**config.mk**
```make
export PLATFORM = ihp-sg13g2
export DESIGN_NAME = link_eye_scanner
export DESIGN_NICKNAME = d
export VERILOG_FILES = /design/src/rtl/link_eye_scanner_pkg.sv /design/src/rtl/link_eye_scanner_run_tracker.sv /design/src/rtl/link_eye_scanner.sv
export SDC_FILE = /design/constraint.sdc
export NUM_CORES = 1
export LEC_CHECK = 0
export BUFFER_PORTS_ARGS = -buffer_cell sg13g2_buf_2
export CAP_MARGIN = 20
export CORE_ASPECT_RATIO = 0.8
export CORE_MARGIN = 20
export CORE_UTILIZATION = 25
export DETAILED_ROUTE_END_ITERATION = 8
export PLACE_DENSITY = 0.43
export REMOVE_ABC_BUFFERS = 1
export SYNTH_ARGS = -nofsm -noshare
export SYNTH_HDL_FRONTEND = slang
export SYNTH_SLANG_ARGS = --single-unit
```
**constraint.sdc**
```tcl
create_clock -name clk160 -period 16.95 [get_ports clk160]
set_input_delay 2.5425 -clock clk160 [delete_from_list [all_inputs] [get_ports clk160]]
set_output_delay 2.5425 -clock clk160 [all_outputs]
set_load 0.01 [all_outputs]
```
**src/rtl/link_eye_scanner_pkg.sv**
```systemverilog
// Shared types and helpers for the link eye scanner: FSM state encoding and
// the eye-center arithmetic.
package link_eye_scanner_pkg;

   typedef enum logic [3:0] {
      IDLE,
      SELECT,
      LOAD,
      WAIT_RDY,
      SETTLE,
      DWELL,
      EVAL,
      APPLY,
      APPLY_WAIT,
      NEXT
   } scan_state_e;

   // Center of a run; even-length runs round toward the lower tap.
   function automatic int unsigned eye_center_calc(input int unsigned best_start,
                                                   input int unsigned best_len);
      if (best_len == 0) return 0;
      return best_start + (best_len - 1) / 2;
   endfunction

   function automatic int max_int(input int a, input int b);
      return (a > b) ? a : b;
   endfunction

endpackage

```
**src/rtl/link_eye_scanner_run_tracker.sv**
```systemverilog
// Tracks the current and the longest contiguous run of clean taps during a
// single link's sweep; ties keep the earlier (lower-tap) run.
module eye_run_tracker
   import link_eye_scanner_pkg::*;
#(
   parameter int DELAY_WIDTH = 9
) (
   input  logic                   clk160,
   input  logic                   rst,
   input  logic                   clear,
   input  logic                   clean_stb,
   input  logic                   dirty_stb,
   input  logic [DELAY_WIDTH-1:0] tap,
   output logic [DELAY_WIDTH:0]   best_len,
   output logic [DELAY_WIDTH-1:0] best_start
);

   logic [DELAY_WIDTH:0]   run_len_q, run_len_d;
   logic [DELAY_WIDTH:0]   best_len_q, best_len_d;
   logic [DELAY_WIDTH-1:0] run_start_q, run_start_d;
   logic [DELAY_WIDTH-1:0] best_start_q, best_start_d;

   always_comb begin
      run_len_d    = run_len_q;
      run_start_d  = run_start_q;
      best_len_d   = best_len_q;
      best_start_d = best_start_q;
      if (clear) begin
         run_len_d    = '0;
         run_start_d  = '0;
         best_len_d   = '0;
         best_start_d = '0;
      end else if (clean_stb) begin
         run_len_d   = run_len_q + 1'b1;
         run_start_d = (run_len_q == '0) ? tap : run_start_q;
         if (run_len_d > best_len_q) begin
            best_len_d   = run_len_d;
            best_start_d = run_start_d;
         end
      end else if (dirty_stb) begin
         run_len_d = '0;
      end
   end

   always_ff @(posedge clk160 or posedge rst) begin
      if (rst) begin
         run_len_q    <= '0;
         run_start_q  <= '0;
         best_len_q   <= '0;
         best_start_q <= '0;
      end else begin
         run_len_q    <= run_len_d;
         run_start_q  <= run_start_d;
         best_len_q   <= best_len_d;
         best_start_q <= best_start_d;
      end
   end

   assign best_len   = best_len_q;
   assign best_start = best_start_q;

endmodule

```
**src/rtl/link_eye_scanner.sv**
```systemverilog
// Sweeps every delay tap of each selected link, finds the widest error-free
// window and parks the delay element in its center.
module link_eye_scanner
   import link_eye_scanner_pkg::*;
#(
   parameter int NLINKS        = 12,
   parameter int DELAY_WIDTH   = 9,
   parameter int DWELL_WIDTH   = 16,
   parameter int SETTLE_CYCLES = 8,
   parameter int READY_TIMEOUT = 1024
) (
   input  logic                              clk160,
   input  logic                              rst,
   input  logic                              start,
   input  logic                              abort,
   input  logic [NLINKS-1:0]                 link_mask,
   input  logic [DWELL_WIDTH-1:0]            dwell_cycles,
   input  logic [NLINKS-1:0]                 err_in,
   input  logic [NLINKS-1:0]                 delay_ready,
   output logic [NLINKS-1:0]                 delay_set,
   output logic [DELAY_WIDTH-1:0]            delay_value,
   output logic                              busy,
   output logic                              done,
   output logic [$clog2(NLINKS)-1:0]         cur_link,
   output logic [NLINKS*(DELAY_WIDTH+1)-1:0] eye_width,
   output logic [NLINKS*DELAY_WIDTH-1:0]     eye_center,
   output logic [NLINKS-1:0]                 eye_valid,
   output logic [NLINKS-1:0]                 scan_error
);

   localparam int LW    = $clog2(NLINKS);
   localparam int PW    = $clog2(NLINKS + 1);
   localparam int CNT_W = max_int(max_int(DWELL_WIDTH, $clog2(READY_TIMEOUT + 1)),
                                  $clog2(SETTLE_CYCLES + 1)) + 1;
   localparam logic [CNT_W-1:0]       SETTLE_END = CNT_W'(SETTLE_CYCLES);
   localparam logic [CNT_W-1:0]       TMO_END    = CNT_W'(READY_TIMEOUT);
   localparam logic [DELAY_WIDTH-1:0] TAP_MAX    = '1;

   scan_state_e state_q, state_d;
   logic [NLINKS-1:0]      mask_q, mask_d;
   logic [DWELL_WIDTH-1:0] dwell_q, dwell_d;
   logic [PW-1:0]          ptr_q, ptr_d;
   logic [LW-1:0]          cur_q, cur_d;
   logic [DELAY_WIDTH-1:0] tap_q, tap_d;
   logic [CNT_W-1:0]       cnt_q, cnt_d;
   logic                   dirty_q, dirty_d;
   logic                   done_q, done_d;

   logic [DELAY_WIDTH:0]   width_q  [NLINKS];
   logic [DELAY_WIDTH:0]   width_d  [NLINKS];
   logic [DELAY_WIDTH-1:0] center_q [NLINKS];
   logic [DELAY_WIDTH-1:0] center_d [NLINKS];
   logic [NLINKS-1:0]      valid_q, valid_d;
   logic [NLINKS-1:0]      error_q, error_d;

   logic [CNT_W-1:0]       cnt_inc;
   logic [DWELL_WIDTH-1:0] dwell_len;
   logic [NLINKS-1:0]      onehot;
   logic                   sel_found;
   logic [LW-1:0]          sel_idx;
   logic                   trk_clear, clean_stb, dirty_stb;
   logic [DELAY_WIDTH:0]   best_len;
   logic [DELAY_WIDTH-1:0] best_start;
   logic [DELAY_WIDTH-1:0] center;

   assign cnt_inc   = cnt_q + 1'b1;
   assign dwell_len = (dwell_q == '0) ? DWELL_WIDTH'(1) : dwell_q;
   assign onehot    = NLINKS'(1) << cur_q;
   assign center    = DELAY_WIDTH'(eye_center_calc(32'(best_start), 32'(best_len)));

   eye_run_tracker #(
      .DELAY_WIDTH (DELAY_WIDTH)
   ) u_tracker (
      .clk160     (clk160),
      .rst        (rst),
      .clear      (trk_clear),
      .clean_stb  (clean_stb),
      .dirty_stb  (dirty_stb),
      .tap        (tap_q),
      .best_len   (best_len),
      .best_start (best_start)
   );

   // Descending loop so the lowest eligible link wins.
   always_comb begin
      sel_found = 1'b0;
      sel_idx   = '0;
      for (int i = NLINKS - 1; i >= 0; i--) begin
         if (mask_q[i] && (i >= int'(ptr_q))) begin
            sel_found = 1'b1;
            sel_idx   = LW'(i);
         end
      end
   end

   always_comb begin
      state_d     = state_q;
      mask_d      = mask_q;
      dwell_d     = dwell_q;
      ptr_d       = ptr_q;
      cur_d       = cur_q;
      tap_d       = tap_q;
      cnt_d       = '0;
      dirty_d     = 1'b0;
      done_d      = 1'b0;
      width_d     = width_q;
      center_d    = center_q;
      valid_d     = valid_q;
      error_d     = error_q;
      trk_clear   = 1'b0;
      clean_stb   = 1'b0;
      dirty_stb   = 1'b0;
      delay_set   = '0;
      delay_value = '0;

      case (state_q)
         IDLE: begin
            if (start) begin
               if (link_mask == '0) begin
                  done_d = 1'b1;
               end else begin
                  mask_d  = link_mask;
                  dwell_d = dwell_cycles;
                  ptr_d   = '0;
                  state_d = SELECT;
               end
            end
         end
         SELECT: begin
            trk_clear = 1'b1;
            if (sel_found) begin
               cur_d   = sel_idx;
               tap_d   = '0;
               state_d = LOAD;
            end else begin
               done_d  = 1'b1;
               state_d = IDLE;
            end
         end
         LOAD: begin
            delay_set   = onehot;
            delay_value = tap_q;
            state_d     = WAIT_RDY;
         end
         WAIT_RDY: begin
            if (delay_ready[cur_q]) begin
               state_d = SETTLE;
            end else if (cnt_inc >= TMO_END) begin
               error_d[cur_q] = 1'b1;
               valid_d[cur_q] = 1'b0;
               state_d        = NEXT;
            end else begin
               cnt_d = cnt_inc;
            end
         end
         SETTLE: begin
            if (cnt_inc >= SETTLE_END) state_d = DWELL;
            else                       cnt_d   = cnt_inc;
         end
         DWELL: begin
            dirty_d = dirty_q | err_in[cur_q];
            if (cnt_inc >= CNT_W'(dwell_len)) state_d = EVAL;
            else                              cnt_d   = cnt_inc;
         end
         EVAL: begin
            clean_stb = ~dirty_q;
            dirty_stb = dirty_q;
            if (tap_q == TAP_MAX) begin
               state_d = APPLY;
            end else begin
               tap_d   = tap_q + 1'b1;
               state_d = LOAD;
            end
         end
         APPLY: begin
            if (best_len != '0) begin
               delay_set   = onehot;
               delay_value = center;
               state_d     = APPLY_WAIT;
            end else begin
               width_d[cur_q]  = '0;
               center_d[cur_q] = '0;
               valid_d[cur_q]  = 1'b0;
               error_d[cur_q]  = 1'b1;
               state_d         = NEXT;
            end
         end
         APPLY_WAIT: begin
            if (delay_ready[cur_q]) begin
               width_d[cur_q]  = best_len;
               center_d[cur_q] = center;
               valid_d[cur_q]  = 1'b1;
               error_d[cur_q]  = 1'b0;
               state_d         = NEXT;
            end else if (cnt_inc >= TMO_END) begin
               error_d[cur_q] = 1'b1;
               valid_d[cur_q] = 1'b0;
               state_d        = NEXT;
            end else begin
               cnt_d = cnt_inc;
            end
         end
         NEXT: begin
            ptr_d   = PW'(cur_q) + 1'b1;
            state_d = SELECT;
         end
         default: state_d = IDLE;
      endcase

      // Abort leaves results of the interrupted link untouched.
      if (abort && (state_q != IDLE)) begin
         state_d  = IDLE;
         done_d   = 1'b0;
         width_d  = width_q;
         center_d = center_q;
         valid_d  = valid_q;
         error_d  = error_q;
      end
   end

   always_ff @(posedge clk160 or posedge rst) begin
      if (rst) begin
         state_q  <= IDLE;
         mask_q   <= '0;
         dwell_q  <= '0;
         ptr_q    <= '0;
         cur_q    <= '0;
         tap_q    <= '0;
         cnt_q    <= '0;
         dirty_q  <= 1'b0;
         done_q   <= 1'b0;
         width_q  <= '{default: '0};
         center_q <= '{default: '0};
         valid_q  <= '0;
         error_q  <= '0;
      end else begin
         state_q  <= state_d;
         mask_q   <= mask_d;
         dwell_q  <= dwell_d;
         ptr_q    <= ptr_d;
         cur_q    <= cur_d;
         tap_q    <= tap_d;
         cnt_q    <= cnt_d;
         dirty_q  <= dirty_d;
         done_q   <= done_d;
         width_q  <= width_d;
         center_q <= center_d;
         valid_q  <= valid_d;
         error_q  <= error_d;
      end
   end

   assign busy       = (state_q != IDLE);
   assign done       = done_q;
   assign cur_link   = cur_q;
   assign eye_valid  = valid_q;
   assign scan_error = error_q;

   for (genvar g = 0; g < NLINKS; g++) begin : g_flat
      assign eye_width[g*(DELAY_WIDTH+1) +: DELAY_WIDTH+1] = width_q[g];
      assign eye_center[g*DELAY_WIDTH +: DELAY_WIDTH]      = center_q[g];
   end

endmodule
```
==> results of run 1 <==
-- placed cells by master (no fill, tap or decap) --
cell / instances
sg13g2_a21o_1: 31
sg13g2_and2_2: 1
sg13g2_or4_1: 2
sg13g2_and3_1: 6
sg13g2_a21oi_1: 57
sg13g2_o21ai_1: 319
sg13g2_mux4_1: 6
sg13g2_buf_1: 192
sg13g2_a22oi_1: 60
sg13g2_and4_1: 5
sg13g2_nor2b_1: 29
sg13g2_nand2_1: 333
sg13g2_buf_16: 57
sg13g2_nand3b_1: 7
sg13g2_nand2_2: 1
sg13g2_xnor2_1: 35
sg13g2_nor2_1: 112
sg13g2_nor4_2: 4
sg13g2_buf_8: 1
sg13g2_nand3_1: 55
sg13g2_dfrbpq_1: 357
sg13g2_inv_4: 1
sg13g2_buf_2: 334
sg13g2_nand4_1: 12
sg13g2_nor3_2: 3
sg13g2_and2_1: 39
sg13g2_xor2_1: 5
sg13g2_inv_1: 92
sg13g2_a221oi_1: 28
sg13g2_mux2_1: 49
sg13g2_nor4_1: 20
sg13g2_nand2b_1: 48
sg13g2_or2_1: 18
sg13g2_nor3_1: 23
sg13g2_or3_1: 4
-- flip-flops by register name, summed over array words and instances (netlist names) --
name and flops:
u_tracker.best_start 9, u_tracker.best_len 10, dwell_q 16, eye_valid 12
u_tracker.run_start_q 9, mask_q 12, state_q 4, eye_center 108
cnt_q 16, cur_link 4, dirty_q 1, done 1
eye_width 120, tap_q 9, ptr_q 4, u_tracker.run_len_q 10
scan_error 12
-- layer usage --
metal   routed length [um]  vias up  share of wire [%]  global-route usage [%]
Metal2               48300     7337                 50                   17.14
Metal3               46310      245                 48                   13.08
Metal4                1791        0                1.9                  0.1574
Metal5                   0        -                  0                       0
Metal1                   -     7671                  -                       -
-- report_power, final --
part,internal (W),switching [W]
logic,0.000142,0.000196
registers,0.00121,0.0000436
clock network,0.000493,0.000268
-- how the worst min path moves through the flow --
stage	endpoint	slack, ns
after floorplan	u_tracker.run_start_q[6]	0.28
after global placement	eye_center[20]	0.27
after detailed placement	eye_center[32]	0.28
after CTS	eye_center[32]	0.28
after global routing	eye_width[15]	0.30
final	eye_width[15]	0.28
-- critical path, cell delays in order, from the launching register on --
cell             delay (ns)
sg13g2_dfrbpq_1        0.24
sg13g2_buf_1           0.18
sg13g2_or2_1           0.15
sg13g2_a21o_1          0.15
sg13g2_a21o_1          0.13
sg13g2_a221oi_1        0.44
sg13g2_a221oi_1        0.20
sg13g2_nor4_1          0.57
sg13g2_nor3_1          0.23
sg13g2_a21o_1          0.18
sg13g2_a22oi_1         0.20
sg13g2_nand2_2         0.16
sg13g2_o21ai_1         0.24
sg13g2_buf_2           0.15
-- area by class of cell --
cell class | instances | area, um^2 | area share [%]
sequential | 357 | 17490 | 46.55
multi-input combinational | 1312 | 12540 | 33.37
timing repair buffer | 526 | 4424 | 11.77
clock buffer | 58 | 2609 | 6.944
inverter | 93 | 511.7 | 1.362
-- logic make-up after synthesis --
family | Yosys count | share of synthesized area [%]
compound gates | 495 | 14.87
xor+xnor | 40 | 1.776
buf+inv | 334 | 8.179
flops | 357 | 53.48
mux | 55 | 3.418
simple gates | 722 | 18.28
-- per-stage QoR --
step                setup slack [ns]  cell area (um^2)  instances
floorplan                      8.189             30540       1762
global placement               11.47             34960       2288
detailed placement             11.28             34960       2288
CTS                            10.92             37570       2346
global route                   10.61             37570       2346
finish                         10.88             37570       2346
==> results.cfg, run 1 <==
[sta]
skew_ns = 0.01686
drv_fanout = 0
timing.final.max_slew_violations = 0
timing.hold.ws_ns = 0.2819
final.setup.tns_ns = 0
setup_violations = 0
period_share_pct = 35.80
timing.final.crit_period_ns = 6.068
timing.slew.headroom_pct = 72.59
grt_setup_unrepaired = false
timing_limited_maximum_frequency_ghz = 0.1648
worstMarginPinSlew_ns = 0.6873
finalHoldViolCount = 0

[layout]
syn_to_final_growth_pct = 14.89
finalNetCount = 2400
postLayoutCoreUtil_pct = 29.28
filler_cell_count = 8613
drive_gt1_share_pct = 17.14
diodes = 0

[cts]
postCtsHoldBufs = 0
root_buffer = sg13g2_buf_16
tritoncts_clock_tree = done
clock_path_buffers = 3
cts.sink_count = 357
insertion_delay_ns = 0.30
htree_num_levels = 3
worst_setup_hold_path_clk_slew_ns = 0.03
cts-resized-gates = 0
cts_setup_buffers = 0
cts_buffer_count = 54

[setup_path]
reg2reg_from = u_tracker.best_len[0]
timing.reg2reg.setup_slack_ns = 13.25
startpoint = u_tracker.best_len[2]
worstSetupEndpoint = delay_value[8]
worstPathMaxFanout = 8
startpoint_type = register
worstSetupPathType = register to output pin
wp_data_required_ns = 14.41
sort_of_element_at_the_end_of_the_critical_path = output pin
critical_path_arrival_ns = 3.53
rr_worst_depth = 16
reg2reg_to = eye_width[13]

[global_routing]
first_global_vias = 15945
overflow = 0
grt_pass1_wl_um = 135100
grtUsageTotal_pct = 7.504
grt_start_max_net_pins = 9
antenna_found_initial = 0

[synthesis]
synth_top_cell_by_area = sg13g2_dfrbpq_1
post_synth_instance_area_um2 = 32700
yosys_most_used_dff = sg13g2_dfrbpq_1
synth.area.top_cells = sg13g2_dfrbpq_1 53%, sg13g2_o21ai_1 8.8%, sg13g2_nand2_1 7.4%
yosys_register_bits = 357
yosys-top-cells-count = 357 x sg13g2_dfrbpq_1, 333 x sg13g2_nand2_1, 319 x sg13g2_o21ai_1, 145 x sg13g2_buf_1, 112 x sg13g2_nor2_1
yosys_warn_count = 1
syn_area_per_cell_um2 = 16.33
number_of_instances_in_the_synthesized_netlist = 2003
post-synth-top-count-cell = sg13g2_dfrbpq_1
seq_area_frac_synth_pct = 53.48
synth_top_area_share_pct = 53.48
synth.distinct_cells = 36

[drt]
vias_per_cell = 6.502
antenna_violating_nets_post_route = 0
post-route-drc-count = 0
avgRoutedWirePerCell_um = 41.09
first_iter_violations = 727
drtPass1Iterations = 4
postRouteWirelength_um = 96400
num_vias = 15253

[floorplan]
die_width_um = 444.4
tapCellCount = 0
start_util_pct = 25.48
io-pin-count = 335
die_h_um = 363.5
floorplan.core_area_um2 = 128300
placementRows = 84
die_area_um2 = 161500

[min_path]
worstHoldPathType = register to register
holdPathStages = 2
min-delay-start = eye_width[15]

[placed_design]
portBuffers = 334
place_hpwl_um = 77930
globalplace.congestion = 0.4900

[run_status]
status = finished, final reports clean

[power]
leakage_power_summed_over_all_cells_nw = 5865
totalPowerFinal_w = 0.002361
max-vdd-ir-drop_mv = 0.7768
cellPowerDensity_nw_per_um2 = 62.84

[run]
timing.max_cap.violations = 0
Note: power is estimated with default switching activity, not from simulation.
==> inputs of run 2 (changes only) <==
Settings changed: ABC_AREA from default to 1.
Clock period 16.95 ns to 5.8 ns, I/O delays scaled along.
==> results.cfg, run 2 <==
[sta]
timing_limited_maximum_frequency_ghz = 0.2875
skew_ns = 0.008545
timing.final.crit_period_ns = 3.478
finalHoldViolCount = 0
final.setup.tns_ns = 0
timing.final.max_slew_violations = 0
drv_fanout = 0
timing.slew.headroom_pct = 70.51
grt_setup_unrepaired = false
worstMarginPinSlew_ns = 0.7393
setup_violations = 0
period_share_pct = 59.97

[floorplan]
floorplan.core_area_um2 = 118900
placementRows = 81
die_area_um2 = 150400
die_h_um = 350.9
die_width_um = 428.6
tapCellCount = 0
io-pin-count = 335
start_util_pct = 25.40

[synthesis]
yosys-top-cells-count = 413 x sg13g2_nand2_1, 357 x sg13g2_dfrbpq_1, 336 x sg13g2_o21ai_1, 184 x sg13g2_inv_1, 140 x sg13g2_nor2_1
synth_top_area_share_pct = 57.90
synth.distinct_cells = 32
yosys_warn_count = 1
syn_area_per_cell_um2 = 16.05
yosys_register_bits = 357
yosys_most_used_dff = sg13g2_dfrbpq_1
post_synth_instance_area_um2 = 30200
seq_area_frac_synth_pct = 57.90
synth.area.top_cells = sg13g2_dfrbpq_1 58%, sg13g2_o21ai_1 10%, sg13g2_nand2_1 9.9%
post-synth-top-count-cell = sg13g2_nand2_1
number_of_instances_in_the_synthesized_netlist = 1882
synth_top_cell_by_area = sg13g2_dfrbpq_1

[setup_path]
reg2reg_to = eye_center[22]
sort_of_element_at_the_end_of_the_critical_path = output pin
wp_data_required_ns = 4.93
worstPathMaxFanout = 7
worstSetupPathType = register to output pin
rr_worst_depth = 22
startpoint_type = register
timing.reg2reg.setup_slack_ns = 2.85
reg2reg_from = u_tracker.best_len[1]
critical_path_arrival_ns = 2.61

[cts]
clock_path_buffers = 3
cts-resized-gates = 0
insertion_delay_ns = 0.29
cts.sink_count = 357
cts_buffer_count = 54
root_buffer = sg13g2_buf_16
worst_setup_hold_path_clk_slew_ns = 0.03
cts_setup_buffers = 0
postCtsHoldBufs = 0
htree_num_levels = 3
tritoncts_clock_tree = done

[global_routing]
grt_pass1_wl_um = 126600
grtUsageTotal_pct = 7.559
antenna_found_initial = 0
grt_start_max_net_pins = 9
first_global_vias = 15101
overflow = 0

[power]
netSwitchingFraction_pct = 22.64
internal_power_w = 0.005422
power_frac_seq_pct = 53.1
power.clock.fraction_pct = 31.6
cellPowerDensity_nw_per_um2 = 193.7
combinational_cell_fraction_of_total_power_pct = 15.3
totalPowerFinal_w = 0.007015
leakage_power_summed_over_all_cells_nw = 5351
power_switching_w = 0.001588
max-vdd-ir-drop_mv = 2.795

[drt]
num_vias = 14395
drtPass1Iterations = 4
post-route-drc-count = 0
antenna_violating_nets_post_route = 0
vias_per_cell = 6.120
postRouteWirelength_um = 89710
first_iter_violations = 802
avgRoutedWirePerCell_um = 38.14

[layout]
most_common_library_cell_in_the_layout_ignoring_fill_and_taps = sg13g2_nand2_1
drive_gt1_share_pct = 18.71
finalNetCount = 2406
largest_register_ff_count = 120
filler_cell_count = 7936
syn_to_final_growth_pct = 19.91
multi_input_comb_area_um2 = 10750
final_cell_mix = 413 x sg13g2_nand2_1, 357 x sg13g2_dfrbpq_1, 336 x sg13g2_o21ai_1
register_area_um2 = 17490
diodes = 0

[placed_design]
place_hpwl_um = 72300
portBuffers = 334
globalplace.congestion = 0.5092

[min_path]
holdPathStages = 2
min-delay-start = eye_width[112]
worstHoldPathType = register to register
worstHoldEndpoint = eye_width[112]

[run]
timing.max_cap.violations = 0

[run_status]
status = finished, final reports clean
-- run 2: layout make-up --
| cell class | count | share of cell area (%) |
|---|---|---|
| clock buffer | 58 | 7.204 |
| inverter | 201 | 3.136 |
| multi-input combinational | 1236 | 29.68 |
| sequential | 357 | 48.29 |
| timing repair buffer | 500 | 11.69 |
-- run 2: worst max path at each step --
stage | startpoint | to | cells after the start
finish | u_tracker.best_len[1] | delay_set[0] | 16
global route | u_tracker.best_len[1] | delay_value[8] | 20
CTS | u_tracker.best_len[1] | delay_set[0] | 16
detailed placement | delay_ready[0] | eye_width[76] | 17
global placement | u_tracker.best_len[1] | delay_set[3] | 16
floorplan | rst | cnt_q[0] | 1
-- run 2: per-layer routing --
| metal | track usage, % | wire length, um | vias up | part of all wire [%] |
|---|---|---|---|---|
| Metal1 | - | - | 7343 | - |
| Metal2 | 18.60 | 48670 | 6823 | 54 |
| Metal3 | 12.22 | 39610 | 229 | 44 |
| Metal4 | 0.04756 | 1429 | 0 | 1.6 |
| Metal5 | 0 | 0 | - | 0 |
-- run 2: worst max-delay path, cell delays in order (launching register included) --
cell	delay, ns
sg13g2_dfrbpq_1	0.22
sg13g2_nor2_2	0.10
sg13g2_nand3_1	0.19
sg13g2_nor2_2	0.10
sg13g2_inv_1	0.05
sg13g2_nor2_2	0.06
sg13g2_inv_1	0.05
sg13g2_nor2_2	0.06
sg13g2_inv_1	0.06
sg13g2_nor3_2	0.09
sg13g2_inv_1	0.07
sg13g2_nor2_2	0.18
sg13g2_inv_4	0.10
sg13g2_a21oi_1	0.43
sg13g2_buf_1	0.30
sg13g2_nor2_1	0.14
sg13g2_buf_2	0.12
-- run 2: per-stage QoR --
stage / worst slack, ns / utilization [%] / hold WS [ns] / instances / area, um^2
3_3_place_gp: 2.618 / 28.27 / 0.2787 / 2294 / 33610
6_report: 2.322 / 30.46 / 0.2863 / 2352 / 36220
2_1_floorplan: -1.289 / - / 0.2678 / 1794 / 29370
3_5_place_dp: 2.572 / 28.27 / 0.2810 / 2294 / 33610
5_1_grt: 1.990 / 30.46 / 0.3032 / 2352 / 36220
4_1_cts: 2.244 / 30.46 / 0.2896 / 2352 / 36220
-- run 2: logic make-up (layout without fill, tap and decap cells) --
family / Yosys count / in the layout / share of synthesized area (%)
and+or+nand+nor: 718 / 718 / 18.56
DFF: 357 / 357 / 57.90
xor gates and xnor gates: 30 / 30 / 1.442
muxes: 19 / 19 / 1.141
AOI/OAI and AO/OA: 469 / 469 / 14.44
buffers and inverters: 289 / 759 / 6.512
-- run 2: power groups by stage --
stage / Clock [W] / Combinational (W) / Sequential [W]
final: 0.00221 / 0.00108 / 0.00372
after global routing: 0.00232 / 0.00121 / 0.00375
after CTS: 0.00223 / 0.00108 / 0.00373
after detailed placement: 0 / 0.00108 / 0.00375
after global placement: 0 / 0.00107 / 0.00375
after floorplan: 0 / 0.000690 / 0.00379
==> inputs of run 3 (changes only) <==
Clock period 5.8 ns to 3.6 ns, I/O delays scaled along.
==> results.cfg, run 3 (synthesis gave the netlist of run 2 again) <==
[layout]
diodes = 0
syn_to_final_growth_pct = 20.25
finalNetCount = 2416
filler_cell_count = 8008
most_common_library_cell_in_the_layout_ignoring_fill_and_taps = sg13g2_nand2_1
multi_input_comb_area_um2 = 10750
finish.instance_area_um2 = 36320
final_cell_mix = 413 x sg13g2_nand2_1, 357 x sg13g2_dfrbpq_1, 338 x sg13g2_buf_2
drive_gt1_share_pct = 18.88
register_area_um2 = 17490
largest_register_ff_count = 120

[power]
power_frac_seq_pct = 53.0
netSwitchingFraction_pct = 22.71
power.clock.fraction_pct = 31.5
max-vdd-ir-drop_mv = 6.560
totalPowerFinal_w = 0.01132
cellPowerDensity_nw_per_um2 = 311.7
leakage_power_summed_over_all_cells_nw = 5322
combinational_cell_fraction_of_total_power_pct = 15.4
internal_power_w = 0.008743
power_switching_w = 0.002571

[global_routing]
grtUsageTotal_pct = 7.624
first_global_vias = 15246
overflow = 0
grt_start_max_net_pins = 9
antenna_found_initial = 0
grt_pass1_wl_um = 127600

[setup_path]
sort_of_element_at_the_end_of_the_critical_path = output pin
cp_cell_sequence = xor2_1 > nor2b_1 > a21oi_1 > o21ai_1 > nand2_1 > nand2_1 > nand2_1 > nand2_1 > nand2_1 > nand2_1 > nand2_1 > nand2_1 > nand2_1 > nand3_1 > nand2_1 > nor2_1 > nand2_1 > o21ai_1 > buf_2
timing.critical_path.slowest_stage_cell = sg13g2_nor2_1
startpoint_type = register
worstPathMaxFanout = 6
cpPeakStageDelay_ns = 0.27
wp_data_required_ns = 3.06
worstSetupPathType = register to output pin
critical_path_arrival_ns = 2.52
library_cell_appearing_most_often_on_the_critical_path = sg13g2_nand2_1

[sta]
skew_ns = 0.009566
setup_slack_ns = 0.5407
final.setup.tns_ns = 0
setup_violations = 0
worstMarginPinSlew_ns = 0.6254
timing.hold.ws_ns = 0.2857
timing.final.crit_period_ns = 3.059
timing_limited_maximum_frequency_ghz = 0.3269
timing.final.max_slew_violations = 0
grt_setup_unrepaired = false
timing.slew.headroom_pct = 75.06
finalHoldViolCount = 0
period_share_pct = 84.98
drv_fanout = 0

[floorplan]
start_util_pct = 25.40
tapCellCount = 0
die_h_um = 350.9
placementRows = 81
die_area_um2 = 150400
floorplan.core_area_um2 = 118900
io-pin-count = 335
die_width_um = 428.6

[drt]
first_iter_violations = 670
postRouteWirelength_um = 90400
antenna_violating_nets_post_route = 0
drtPass1Iterations = 5
num_vias = 14568
vias_per_cell = 6.168
avgRoutedWirePerCell_um = 38.27
post-route-drc-count = 0

[cts]
cts.sink_count = 357
clock_path_buffers = 3
htree_num_levels = 3
cts_buffer_count = 54
cts_setup_buffers = 0
cts-resized-gates = 0
worst_setup_hold_path_clk_slew_ns = 0.03
postCtsHoldBufs = 0
root_buffer = sg13g2_buf_16
tritoncts_clock_tree = done
insertion_delay_ns = 0.29

[placed_design]
post-place-ws_ns = 0.6467
placed_standard_cell_area_um2 = 33710
globalplace.congestion = 0.5089
portBuffers = 334
place_hpwl_um = 73190

[run_status]
status = finished, final reports clean

[min_path]
worstHoldPathType = register to register

[run]
timing.max_cap.violations = 0
run 3: cell types whose count changed in the layout (fill, tap and decap cells not counted), sizes merged:
| cell | previous run | this run |
|---|---|---|
| buf | 558 | 568 |
run 3: layout make-up:
type | count | share of cell area [%]
inverters | 201 | 3.127
repair buffers | 510 | 11.94
flip-flops and latches | 357 | 48.15
clock buffers | 58 | 7.184
multi-input cells | 1236 | 29.59
run 3: critical path: cells and delay by family, from the launching register on:
family	cells	cell delay (ns)
AO/OA/AOI/OAI	3	0.38
XOR/XNOR	1	0.15
buffers and inverters	1	0.14
flip-flops	1	0.24
AND/OR/NAND/NOR	14	1.34
run 3: through the flow:
step	utilization, %	std cells
floorplan	-	1794
global placement	28.35	2304
detailed placement	28.35	2304
CTS	30.55	2362
global route	30.55	2362
finish	30.55	2362
run 3: final timing paths:
path,from,end,slack [ns],cells past startpoint
worst max-delay path,u_tracker.best_len[1],delay_value[8],0.54,19
worst min-delay path,eye_center[43],eye_center[43],0.29,2
worst max register to register,cur_link[0],eye_width[71],0.70,19
worst min register to register,eye_center[43],eye_center[43],0.29,2
max in group asynchronous,rst,eye_width[115],1.87,7
min in group asynchronous,rst,cnt_q[8],0.89,3
run 3: layer usage:
metal | global-route usage, % | routed length (um)
Metal5 | 0 | 51
Metal4 | 0.05596 | 1346
Metal3 | 12.45 | 40250
Metal2 | 18.60 | 48750
run 3: power groups by stage:
stage | Clock, W | Sequential (W) | Combinational (W)
after CTS | 0.00359 | 0.00601 | 0.00176
after global placement | 0 | 0.00605 | 0.00174
after global routing | 0.00374 | 0.00604 | 0.00197
after detailed placement | 0 | 0.00605 | 0.00175
final | 0.00357 | 0.00600 | 0.00175
after floorplan | 0 | 0.00610 | 0.00111
